### src/rtl/comparador_secuencial.sv
// rtl/comparador_secuencial.sv - binary-search segment locator over a loadable sorted threshold table
module comparador_secuencial #(
   parameter int Width     = 24,
   parameter int IdxBits   = 5,
   parameter bit Inclusive = 1'b1
) (
   input  logic                      CLK,
   input  logic                      RST,
   input  logic                      InValid,
   output logic                      InReady,
   input  logic signed [Width-1:0]   A,
   input  logic                      WrEn,
   input  logic        [IdxBits-1:0] WrAddr,
   input  logic signed [Width-1:0]   WrData,
   output logic                      WrDrop,
   output logic                      OutValid,
   input  logic                      OutReady,
   output logic        [IdxBits-1:0] OutComp,
   output logic                      OutSat
);

   localparam int NSeg  = 1 << IdxBits;
   localparam int StepW = (IdxBits > 1) ? $clog2(IdxBits) : 1;

   localparam logic [1:0] S_IDLE   = 2'd0;
   localparam logic [1:0] S_SEARCH = 2'd1;
   localparam logic [1:0] S_DONE   = 2'd2;

   logic        [1:0]         r_state;
   logic signed [Width-1:0]   r_a;
   logic        [IdxBits-1:0] r_lo;
   logic        [StepW-1:0]   r_step;
   logic        [IdxBits-1:0] r_comp;
   logic                      r_sat;
   logic                      r_out_valid;
   logic                      r_wr_drop;
   logic signed [Width-1:0]   r_table [0:NSeg-1];

   logic        [IdxBits-1:0] w_pow;
   logic        [IdxBits-1:0] w_probe;
   logic signed [Width-1:0]   w_thr;
   logic                      w_go_right;
   logic        [IdxBits-1:0] w_lo_next;

   // The probe index never exceeds 2^IdxBits-2, so the top slot is never read.
   assign w_pow      = IdxBits'(1) << r_step;
   assign w_probe    = r_lo + w_pow - IdxBits'(1);
   assign w_thr      = r_table[w_probe];
   assign w_go_right = Inclusive ? (r_a > w_thr) : (r_a >= w_thr);
   assign w_lo_next  = w_go_right ? (r_lo + w_pow) : r_lo;

   assign InReady  = (r_state == S_IDLE);
   assign OutValid = r_out_valid;
   assign OutComp  = r_comp;
   assign OutSat   = r_sat;
   assign WrDrop   = r_wr_drop;

   always_ff @(posedge CLK) begin
      if (!RST) begin
         r_state     <= S_IDLE;
         r_a         <= '0;
         r_lo        <= '0;
         r_step      <= '0;
         r_comp      <= '0;
         r_sat       <= 1'b0;
         r_out_valid <= 1'b0;
         r_wr_drop   <= 1'b0;
         for (int i = 0; i < NSeg; i++) begin
            r_table[i] <= '0;
         end
      end else begin
         r_wr_drop <= 1'b0;
         if (WrEn) begin
            if ((r_state == S_IDLE) && (WrAddr != IdxBits'(NSeg - 1))) begin
               r_table[WrAddr] <= WrData;
            end else begin
               r_wr_drop <= 1'b1;
            end
         end

         case (r_state)
            S_IDLE: begin
               if (InValid) begin
                  r_a     <= A;
                  r_lo    <= '0;
                  r_step  <= StepW'(IdxBits - 1);
                  r_state <= S_SEARCH;
               end
            end
            S_SEARCH: begin
               r_lo <= w_lo_next;
               if (r_step == '0) begin
                  r_comp      <= w_lo_next;
                  r_sat       <= (w_lo_next == '0) || (w_lo_next == '1);
                  r_out_valid <= 1'b1;
                  r_state     <= S_DONE;
               end else begin
                  r_step <= r_step - StepW'(1);
               end
            end
            S_DONE: begin
               if (OutReady) begin
                  r_out_valid <= 1'b0;
                  r_state     <= S_IDLE;
               end
            end
            default: r_state <= S_IDLE;
         endcase
      end
   end

endmodule

### config.mk
export PLATFORM = asap7
export DESIGN_NAME = comparador_secuencial
export DESIGN_NICKNAME = d
export VERILOG_FILES = /design/src/rtl/comparador_secuencial.sv
export SDC_FILE = /design/constraint.sdc
export NUM_CORES = 1
export LEC_CHECK = 0
export BUFFER_PORTS_ARGS = -buffer_cell BUFx2_ASAP7_75t_R
export CAP_MARGIN = 20
export CORE_MARGIN = 1.2
export CORE_UTILIZATION = 65
export CORNER = TC
export DETAILED_ROUTE_END_ITERATION = 7
export PLACE_DENSITY_LB_ADDON = 0.1
export SLEW_MARGIN = 20
export SYNTH_ARGS = -nofsm -noshare
export SYNTH_HDL_FRONTEND = slang
export SYNTH_SLANG_ARGS = --single-unit
### constraint.sdc
# times in ps, capacitances in fF
create_clock -name CLK -period 2250 [get_ports CLK]
set_input_delay 337.5 -clock CLK [delete_from_list [all_inputs] [get_ports CLK]]
set_output_delay 337.5 -clock CLK [all_outputs]
set_load 1 [all_outputs]
## Yosys cells after proc, flatten, opt, wreduce, memory -nomap -nowiden

Memories as Yosys holds them, arrays and structs flattened.
Index checks and enable logic that the tools add are counted.

- Register bits after elaboration: 42
- Latch bits: 0
- RAM bits: 768
- ROM bits: 0
- Output and inout port bits: 9
- Memories: 1

Memories:

| name | words | bits a word | read ports | clocked after Yosys merged registers in | wr ports | line | RTL |
|---|---|---|---|---|---|---|---|
| r_table | 32 | 24 | 1 | 0 | 32 | 37 | `logic signed [Width-1:0] r_table [0:NSeg-1];` |

- $add $sub $neg: 3
- Multipliers: 0
- Divide/modulo/power cells: 0
- $lt $le $gt $ge: 1
- Eq/ne operators: 8
- Shift-type cells: 1
- Mux-type cells: 22
- Bitwise operators: 0
- Reduce and logical (&&, ||, !) cells: 15

Operators by type and width:

| cell | count |
|---|---|
| greater-than comparator 24 bit | 1 |
| two-way mux 24 bit | 1 |
| OR reduction 24 bit | 1 |
| two-way mux 5 bit | 3 |
| one-hot mux 5 bit (2 select lines) | 1 |
| two-way mux 1 bit | 9 |
| AND reduction 3 bit | 3 |
| inequality test 2 bit, second input constant | 4 |
| AND reduction 2 bit | 4 |
| two-way mux 2 bit | 3 |
| two-way mux 3 bit | 2 |
| one-hot mux 2 bit (3 select lines) | 1 |
| one-hot mux 3 bit (2 select lines) | 1 |
| adder 5 bit | 1 |
| equality test 5 bit, second input constant | 1 |
| zero test 5 bit | 1 |
| inequality test 5 bit, second input constant | 1 |
| left shift 1 x 3 -> 5 bit, first input constant | 1 |
| subtractor 5 x 1 -> 5 bit, second input constant | 1 |
| nonzero test 2 bit | 2 |
| zero test 3 bit | 1 |
| subtractor 3 x 1 -> 3 bit, second input constant | 1 |
| equality test 2 x 1 -> 1 bit, second input constant | 1 |
| equality test 2 bit, second input constant | 1 |
| other kinds (4) | 4 |

## Depth between registers and ports, before layout

Gate-level depths: netlist of run 1.

- Depth in word-level cells: 8
- Depth in mapped cells: 26
- Mapped depth without buffers: 18

## Least setup slack after synthesis of run 1

No wires, ideal clock.

- Kind: flip-flop to flip-flop
- From: register r_step[0]
- To: register r_sat (netlist: OutSat)
- Arrival time: 823.1 ps
- Path slack: 1,407.1 ps
- Stages on the path, launching flop included: 26
- Period minus slack after synthesis: 842.9 ps
- Path through: DFFHQNx1 AND3x1 BUFx2 BUFx2 BUFx2 AND2x2 FAx1 BUFx6f XOR2x2 AND4x1 OA211x2 BUFx6f AND4x2 OR2x2 BUFx3 BUFx3 OA31x2 XNOR2x2 OR5x1 OR4x1 OA221x2 NOR2x2 BUFx6f AO21x1 AO32x1 AO31x2

- Longest elaborated chain between the ends: 8
- Elaborated cells on any way between the ends: 11
- Classes of those cells: add/sub: 2; order compare: 1; eq/ne: 1; shift: 1; mux: 1; reduce/logical: 4; memory: 1

Ends and longest elaborated chain:

| what | line | RTL |
|---|---|---|
| start, declared | 32 | `logic [StepW-1:0] r_step;` |
| start signal, assigned | 86 | `r_step <= StepW'(IdxBits - 1);` |
| start signal, assigned | 98 | `r_step <= r_step - StepW'(1);` |
| left shift 1 x 3 -> 5 bit | 46 | `assign w_pow = IdxBits'(1) << r_step;` |
| adder 5 bit | 47, 50 |  |
| subtractor 5 x 1 -> 5 bit | 47 | `assign w_probe = r_lo + w_pow - IdxBits'(1);` |
| memory read (32 x 24 bit) | - |  |
| greater-than comparator 24 bit | 49 | `assign w_go_right = Inclusive ? (r_a > w_thr) : (r_a >= w_thr);` |
| two-way mux 5 bit | 50 | `assign w_lo_next = w_go_right ? (r_lo + w_pow) : r_lo;` |
| equality test 5 bit or zero test 5 bit (tied branches) | 94 | `r_sat <= (w_lo_next == '0) \|\| (w_lo_next == '1);` |
| logical OR 1 bit | 94 |  |
| end signal, assigned | 94 |  |
| end, declared | 34 | `logic r_sat;` |

Several ways; a longest one is shown, not always the timed one.
A chain may end at the register's enable or synchronous reset.

## Final worst setup path of run 1

- From: register r_lo[0]
- To: register r_sat (netlist: OutSat)

- Longest elaborated chain between the ends: 7
- Elaborated cells on any way between the ends: 8
- Classes of those cells: add/sub: 2; order compare: 1; eq/ne: 1; mux: 1; reduce/logical: 2; memory: 1

Ends and longest elaborated chain:

| what | line | RTL |
|---|---|---|
| start, declared | 31 | `logic [IdxBits-1:0] r_lo;` |
| start signal, assigned | 91 | `r_lo <= w_lo_next;` |
| adder 5 bit | 47, 50 |  |
| subtractor 5 x 1 -> 5 bit | 47 |  |
| memory read (32 x 24 bit) | - |  |
| greater-than comparator 24 bit | 49 |  |
| two-way mux 5 bit (*) | 50 |  |
| equality test 5 bit or zero test 5 bit (tied branches) | 94 |  |
| logical OR 1 bit (*) | 94 |  |

Every way passes the cells marked *; elsewhere a longest branch is shown, timed or not.

==> results of run 1 <==
worst paths after layout:
| path | startpoint | end | depth (start not counted) |
|---|---|---|---|
| max | r_lo[0] | OutSat | 21 |
| max reg2reg | r_lo[0] | OutSat | 21 |
| min | OutComp[2] | OutComp[2] | 1 |
| min reg2reg | OutComp[2] | OutComp[2] | 1 |
cell families (layout without fill, tap and decap cells):
family	after synthesis	in the layout	synth area share (%)
DFF	786	786	37.73
and+or+nand+nor	1966	1966	29.45
xor gates and xnor gates	24	24	0.6336
adders and majority gates	7	7	0.1632
AOI/OAI and AO/OA	1182	1182	19.83
buffers and inverters	1320	971	12.19
final cells by class:
cell class / count / area share, %
Inverter: 778 / 5.605
Clock buffer: 69 / 3.101
Sequential cell: 786 / 37.67
Multi-Input combinational cell: 3179 / 50.00
Tap cell: 281 / 1.347
Clock inverter: 9 / 0.1773
Timing Repair Buffer: 115 / 2.097
state kept, by name, summed over array words and instances, names as in the netlist:
signal    cells
OutSat        1
r_step        3
r_lo          5
r_state       2
r_a          24
OutComp       5
r_table     744
OutValid      1
WrDrop        1
stage by stage:
| stage | setup slack (ps) | hold slack [ps] |
|---|---|---|
| floorplan | 1407 | 56.49 |
| finish | 959.2 | 69.34 |
| global route | 953.4 | 70.57 |
| CTS | 960.3 | 70.18 |
| global placement | 976.8 | 69.98 |
| detailed placement | 960.9 | 69.86 |
placed cells by master, fill, tap and decap left out, types with 22 or more instances in the layout:
cell,Yosys,layout
AND2x2_ASAP7_75t_R,123,123
AND3x1_ASAP7_75t_R,1010,1010
AND4x1_ASAP7_75t_R,99,99
AO21x1_ASAP7_75t_R,852,852
AOI211x1_ASAP7_75t_R,44,44
BUFx16f_ASAP7_75t_R,0,41
BUFx2_ASAP7_75t_R,527,71
BUFx3_ASAP7_75t_R,9,24
DFFHQNx1_ASAP7_75t_R,786,785
INVx1_ASAP7_75t_R,777,776
NAND2x1_ASAP7_75t_R,272,272
NOR2x1_ASAP7_75t_R,26,26
OA211x2_ASAP7_75t_R,148,148
OA21x2_ASAP7_75t_R,28,28
OR3x1_ASAP7_75t_R,118,118
OR4x1_ASAP7_75t_R,280,280
XNOR2x2_ASAP7_75t_R,22,22
power groups by stage:
stage	clock, mW	sequential, mW	combinational, mW
finish	0.331	0.430	0.739
CTS	0.329	0.431	0.713
floorplan	0	0.441	0.621
detailed placement	0	0.444	0.711
global route	0.340	0.429	0.754
global placement	0	0.445	0.710
routing by layer:
layer	global-route usage, %	vias up
M2	42.19	25850
M4	4.949	321
M5	3.001	16
M6	0.3527	2
M3	36.10	4495
M7	0.09750	-
M1	-	17260
critical path: stages, from the launching register on:
cell                  delay, ps
DFFHQNx3_ASAP7_75t_R        114
INVx3_ASAP7_75t_R            94
AND2x2_ASAP7_75t_R           59
FAx1_ASAP7_75t_R            135
INVx4_ASAP7_75t_R            49
BUFx6f_ASAP7_75t_R           39
BUFx24_ASAP7_75t_R           44
BUFx24_ASAP7_75t_R           44
BUFx3_ASAP7_75t_R            79
AND3x1_ASAP7_75t_R           46
OR4x1_ASAP7_75t_R            21
AOI211x1_ASAP7_75t_R         22
OR3x1_ASAP7_75t_R            40
OA31x2_ASAP7_75t_R           36
XNOR2x2_ASAP7_75t_R          28
OR5x1_ASAP7_75t_R            56
OR4x1_ASAP7_75t_R            48
OAI21x1_ASAP7_75t_R          38
NOR2x2_ASAP7_75t_R           39
AOI21x1_ASAP7_75t_R          30
AO32x1_ASAP7_75t_R           34
AO31x2_ASAP7_75t_R           26
==> reports/qor_table.md, run 1 <==
| Parameter | This run | Unit |
| --- | --- | --- |
| WP data arrival | 1383 | ps |
| Total Wirelength | 16.83 | mm |
| Number of input and output port buffers inserted | 66 | - |
| Number of buffers inserted during clock tree synthesis | 43 | - |
| Gate count after technology mapping | 5,285 | - |
| Most frequent cells after synthesis | AND3x1_ASAP7_75t_R (1,010), AO21x1_ASAP7_75t_R (852), DFFHQNx1_ASAP7_75t_R (786), INVx1_ASAP7_75t_R (777), BUFx2_ASAP7_75t_R (527) | - |
| Aggregate negative setup slack | 0 | ps |
| CTS sink count | 786 | - |
| Routed vias | 47,950 | - |
| Async set-reset flop share out of synthesis | 0 | % |
| Cell internal power dissipation | 919.1 | uW |
| CP max FO | 64 | - |
| M3 routed wirelength | 8.060 | mm |
| CP Data Required Time | 2342 | ps |
| P per Cell Area | 2465 | nW/um2 |
| Setup clock skew after layout | 12.92 | ps |
| Global-route usage over all layers | 17.76 | % |
| Effective utilization at floorplan | 65.84 | % |
| Number of global-route vias before repair | 39,330 | - |
| Class of the tightest hold or removal check | reg -> reg | - |
| Launching element type of the critical path | flop | - |
| CORE AREA | 922.6 | um2 |
| Peak supply drop | 0.001792 | V |
| Number of rows created at floorplan | 112 | - |
| Count of pins over their slew limit | 0 | - |
| Net Switching | 580.4 | uW |
| Diode count | 0 | - |
| Leakage | 590.9 | nW |
| Root buffer selected by CTS | BUFx8_ASAP7_75t_R | - |
| Fin area | 608.5 | um2 |
| Outcome | completed | - |
| Cell with the most instances after synthesis | AND3x1_ASAP7_75t_R | - |
| Total Die Area | 1087 | um2 |
| Cell type with the largest total area after synthesis | DFFHQNx1_ASAP7_75t_R | - |
| Per-instance average area after synthesis | 0.1149 | um2 |
| Highest attainable clock frequency | 0.7747 | GHz |
| Top area cells in the synthesized netlist | DFFHQNx1_ASAP7_75t_R (38%), AND3x1_ASAP7_75t_R (15%), AO21x1_ASAP7_75t_R (12%), BUFx2_ASAP7_75t_R (6.3%), INVx1_ASAP7_75t_R (5.6%) | - |
| Number of instances resized during post-cts repair | 0 | - |
| Count of distinct cell types in the synthesized netlist | 44 | - |
| Final setup violation count | 0 | - |
| Routability-driven placement congestion ratio | 0.6178 | - |
| Die outline height | 32.97 | um |
| Relative slew margins | 6.494 | % |
| Count of nets left with antenna violations after detail routing | 0 | - |
| Horiz. Die Dim | 32.97 | um |
| Sequential power share | 28.6 | % |
| Total standard cell area after synthesis | 607.5 | um2 |
| M2 WL | 5.562 | mm |
| Instance area after placement | 584.2 | um2 |
| Count of yosys warnings during synthesis | 1 | - |
| Area of the multi-input gates | 304.2 | um2 |
| Clock period minus worst slack | 1291 | ps |
| Total Nets Final | 4,962 | - |
| Footprint of the flip-flops and latches | 229.2 | um2 |
| Maximum number of pins on one net before global-route repair | 160 | - |
| Post-placement cell count | 5,123 | - |
| Insertion delay of the later-clocked pin in the worst-skew pair | 107 | ps |
| Synthesized net count | 5,344 | - |
| Io pins | 67 | - |
| Unrepaired setup endpoints after global routing | no | - |
| Post-route fraction of the period consumed by the critical path | 57.37 | % |
| HPWL Detailed | 9.747 | mm |
| Worst Setup Path Type | reg -> reg | - |
| Category of the worst setup path capture point | flop | - |
| Global-route wire length before repair | 23.95 | mm |
| CTS clock-pin slew for the worst setup and hold paths | 19 | ps |
| Synth Flop Type | DFFHQNx1_ASAP7_75t_R | - |
| Layout fillers | 5,067 | - |
| Power share of the combinational group | 49.3 | % |
| Area growth from synthesis to layout | 0.1631 | % |
| Slew of the pin with the lowest slew margin | 299.2 | ps |
| Vias per std cell | 9.191 | - |
| H-tree depth reported by CTS | 2 | - |
| Final hold violation count | 0 | - |
| Total of hold buffers inserted after clock tree synthesis | 0 | - |
| Number of cells in the finished layout apart from fillers | 5,217 | - |
| Uppermost metal layer occupied by signal nets | M7 | - |
| Switch share | 38.69 | % |
| Core Util, Final | 65.95 | % |
| Total overflow reported by the global router | 0 | - |
| Amount of wire on M4 after detailed routing | 2.733 | mm |
| DRC violation count after routing | 0 | - |
| Share of the synthesized area in the top cell type | 37.73 | % |
| Power share of the clock group | 22.1 | % |
| Power Total | 1.500 | mW |
| Max Root-Sink Buffers | 3 | - |
| Initial DRC count | 1,439 | - |
| Detailed-router iteration count before antenna repair | 6 | - |
| Post-CTS setup buffers | 0 | - |
| Register bit count reported by yosys | 786 | - |
| Maximum capacitance violations | 0 | - |
| CTS tree | done | - |
| Setup slack, reg-to-reg | 959 | ps |
| Sequential fraction of the synthesis area | 37.73 | % |
| Mean routed wirelength per cell | 3.225 | um |
| Fraction of layout instances using a drive strength above 1 | 11.83 | % |
Power figures use the tool's default switching activity.
==> inputs of run 2 (changes only) <==
--- a/config.mk
+++ b/config.mk
@@ -8,7 +8,7 @@
 export BUFFER_PORTS_ARGS = -buffer_cell BUFx2_ASAP7_75t_R
 export CAP_MARGIN = 20
 export CORE_MARGIN = 1.2
-export CORE_UTILIZATION = 65
+export CORE_UTILIZATION = 63
 export CORNER = TC
 export DETAILED_ROUTE_END_ITERATION = 7
 export PLACE_DENSITY_LB_ADDON = 0.1
==> constraint.sdc (replaced) <==
# times in ps, capacitances in fF
create_clock -name CLK -period 1340 [get_ports CLK]
set_input_delay 201 -clock CLK [delete_from_list [all_inputs] [get_ports CLK]]
set_output_delay 201 -clock CLK [all_outputs]
set_load 1 [all_outputs]
==> run 2 against run 1 <==
- the run now ends with slew limit unresolved
- critical path depth shrank 3
- die area grew 2.9%
- final area grew 0.67%
- clock power grew 71%
- fmax grew 16%
- utilization shrank 1.7 points
- global-route usage shrank 0.82 points
- total power grew 68%
- sequential share of layout area shrank 0.25 points
- cell count grew 0.46%
- first-iteration DRC count grew 10%
==> reports/qor_table.md, run 2 (synthesized netlist as in run 1, its figures left out) <==
| Parameter | This run | Unit | Delta |
| --- | --- | --- | --- |
| Worst hold stages | 1 | - | unchanged |
| Worst Setup Path Type | reg -> reg | - |  |
| Vias per std cell | 9.099 | - | -1.0% |
| Number of rows created at floorplan | 114 | - | +1.8% |
| Peak per-stage delay on the critical path | 122 | ps | -13 ps |
| Max FFs per register | 744 | - | unchanged |
| P per Cell Area | 4120 | nW/um2 | +67% |
| Root buffer selected by CTS | BUFx8_ASAP7_75t_R | - |  |
| Final hold violation count | 0 | - | unchanged |
| Worst-path cell with the longest stage delay | FAx1_ASAP7_75t_R | - |  |
| Family with the most delay on the worst path | simple AND/OR/NAND/NOR gates | - |  |
| Count of pins over their slew limit | 20 | - | +20 |
| Peak supply drop | 0.002937 | V | +64% |
| Worst path most repeated cell | AND3x1_ASAP7_75t_R | - |  |
| Total overflow reported by the global router | 0 | - | unchanged |
| Io pins | 67 | - | unchanged |
| Worst Setup Slack, final | 224.6 | ps | -734.5 ps |
| Post-CTS setup buffers | 0 | - | unchanged |
| Clock period minus worst slack | 1115 | ps | -175.5 ps |
| Maximum capacitance violations | 0 | - | unchanged |
| M3 routed wirelength | 8.044 | mm | -0.20% |
| Effective utilization at floorplan | 63.67 | % | -2.2 points |
| CP Launch Point | r_step[0] | - |  |
| Pre-CTS setup slack | 257.5 | ps | -703.4 ps |
| Instance area after placement | 584.6 | um2 | about the same |
| Destination of the worst register-to-register timing path | OutSat | - |  |
| CTS tree | done | - |  |
| Number of buffers inserted during clock tree synthesis | 44 | - | +2.3% |
| Total Nets Final | 4,980 | - | +0.36% |
| Number of instances resized during post-cts repair | 0 | - | unchanged |
| Routed vias | 47,690 | - | -0.55% |
| CTS sink count | 786 | - | unchanged |
| Amount of wire on M4 after detailed routing | 2.557 | mm | -6.4% |
| Number of global-route vias before repair | 39,130 | - | -0.52% |
| Unrepaired setup endpoints after global routing | no | - |  |
| Top library cells by usage in the layout, fill and taps aside | AND3x1_ASAP7_75t_R (1,010), AO21x1_ASAP7_75t_R (852), DFFHQNx1_ASAP7_75t_R (785) | - |  |
| Outcome | complete, but fails checks | - |  |
| Total Die Area | 1119 | um2 | +2.9% |
| M2 WL | 5.627 | mm | +1.2% |
| Register bank with the most flops | r_table | - |  |
| Initial DRC count | 1,590 | - | +10% |
| Diode count | 0 | - | unchanged |
| Maximum number of pins on one net before global-route repair | 163 | - | +1.9% |
| Class of the tightest hold or removal check | reg -> reg | - |  |
| Setup clock skew after layout | 13.37 | ps | +0.4478 ps |
| Largest registers in the final layout | r_table x744, r_a x24 | - |  |
| Critical path endpoint | OutSat | - |  |
| Post-route fraction of the period consumed by the critical path | 83.24 | % | +26 points |
| Slew of the pin with the lowest slew margin | 331.6 | ps | +32.34 ps |
| DRC violation count after routing | 0 | - | unchanged |
| Max Root-Sink Buffers | 3 | - | unchanged |
| Category of the worst setup path capture point | flop | - |  |
| Die outline height | 33.45 | um | +1.5% |
| Count of nets left with antenna violations after detail routing | 0 | - | unchanged |
| Routability-driven placement congestion ratio | 0.6246 | - | +1.1% |
| Insertion delay of the later-clocked pin in the worst-skew pair | 110 | ps | +3 ps |
| Crit path depth | 18 | - | -14% |
| Mean routed wirelength per cell | 3.153 | um | -2.2% |
| CTS clock-pin slew for the worst setup and hold paths | 18 | ps | about the same |
| Violated checks | slew limit | - |  |
| Horiz. Die Dim | 33.45 | um | +1.5% |
| Relative slew margins | -3.611 | % | -10 points |
| Number of input and output port buffers inserted | 66 | - | unchanged |
| Fin area | 612.6 | um2 | +0.67% |
| CORE AREA | 954.1 | um2 | +3.4% |
| Most common library cell in the layout ignoring fill and taps | AND3x1_ASAP7_75t_R | - |  |
| Number of cells on the worst reg-to-reg path | 18 | - | -14% |
| H-tree depth reported by CTS | 2 | - | unchanged |
| Highest attainable clock frequency | 0.8966 | GHz | +16% |
| HPWL Detailed | 9.484 | mm | -2.7% |
| Reg2reg start | r_step[0] | - |  |
| Worst slack on hold paths | 65.32 | ps | -4.020 ps |
| Launching element type of the critical path | flop | - |  |
| CP max FO | 97 | - | +52% |
| Area growth from synthesis to layout | 0.8376 | % |  |
| Detailed-router iteration count before antenna repair | 5 | - | -1 |
| Combined buffer and inverter count along the critical path | 4 | - | -2 |
| Layout fillers | 5,174 | - | +2.1% |
| Setup slack, reg-to-reg | 225 | ps | -735 ps |
| Final setup violation count | 0 | - | unchanged |
| Total Wirelength | 16.53 | mm | -1.8% |
| CP Data Required Time | 1432 | ps | -910 ps |
| Fraction of layout instances using a drive strength above 1 | 12.17 | % | +0.34 points |
| Leakage | 601.9 | nW | +1.9% |
| WP data arrival | 1207 | ps | -176 ps |
| Global-route wire length before repair | 23.71 | mm | -1.0% |
| Global-route usage over all layers | 16.94 | % | -0.82 points |
| Total of hold buffers inserted after clock tree synthesis | 0 | - | unchanged |
| Aggregate negative setup slack | 0 | ps | unchanged |
| Chain of cells forming the critical path | INVx1, AND3x1, FAx1, BUFx10, BUFx24, AO211x2, NAND2x1, BUFx6f, AND3x1, OA31x2, XNOR2x2, OR5x1, OR4x1, OAI21x1, NOR2x2, AOI21x1, AO32x1, AO31x2 | - |  |
[run 2: changes by cell type in the layout (fill, tap and decap cells not counted), sizes merged]
cell     previous run  this run
BUF               184       203
CKINVDC             1         2
INV               786       785
[run 2: power by group]
group / total, mW / internal (mW) / switching, mW / leakage, nW
sequential: 0.718 / 0.709 / 0.00891 / 172
clock: 0.565 / 0.304 / 0.261 / 31.0
combinational: 1.24 / 0.544 / 0.696 / 398
total: 2.52 / 1.56 / 0.966 / 602
[run 2: metal layers]
| layer | up-vias | part of all wire [%] | track usage, % |
|---|---|---|---|
| M7 | - | 0 | 0 |
| M6 | 0 | 0.054 | 0 |
| M4 | 245 | 15 | 4.663 |
| M1 | 17300 | - | - |
| M3 | 4310 | 49 | 34.37 |
| M2 | 25830 | 34 | 41.25 |
| M5 | 6 | 1.7 | 2.240 |
[run 2: worst register-to-register path, delay by kind of cell (launching register included)]
family	cells	stage delay, ps
XOR/XNOR	1	37
adder cells (fa/ha/maj)	1	122
buffers and inverters	4	233
flip-flops	1	95
AND/OR/NAND/NOR	6	356
AO/OA/AOI/OAI	6	258
[run 2: stage by stage]
step / std cells / utilization [%] / power (mW)
6_report: 5241 / 64.21 / 2.524
5_1_grt: 5241 / 64.21 / 2.560
2_1_floorplan: 5285 / - / 1.782
3_3_place_gp: 5124 / 61.27 / 1.927
4_1_cts: 5204 / 63.43 / 2.469
3_5_place_dp: 5124 / 61.27 / 1.928
[run 2: worst min-delay path by stage]
stage / startpoint / endpoint / slack (ps)
finish: OutComp[2] / OutComp[2] / 65
global route: OutComp[2] / OutComp[2] / 67
CTS: OutComp[2] / OutComp[2] / 65
detailed placement: OutComp[2] / OutComp[2] / 65
global placement: OutComp[2] / OutComp[2] / 65
floorplan: OutComp[2] / OutComp[2] / 56
[run 2: cell type report]
class,count,area (um2),area share (%)
multi-input combinational,3179,304.2,49.67
sequential,786,229.2,37.42
inverter,778,34.10,5.567
tap,286,8.340,1.361
timing repair buffer,132,16.11,2.630
clock inverter,9,1.458,0.2380
clock buffer,71,19.09,3.116
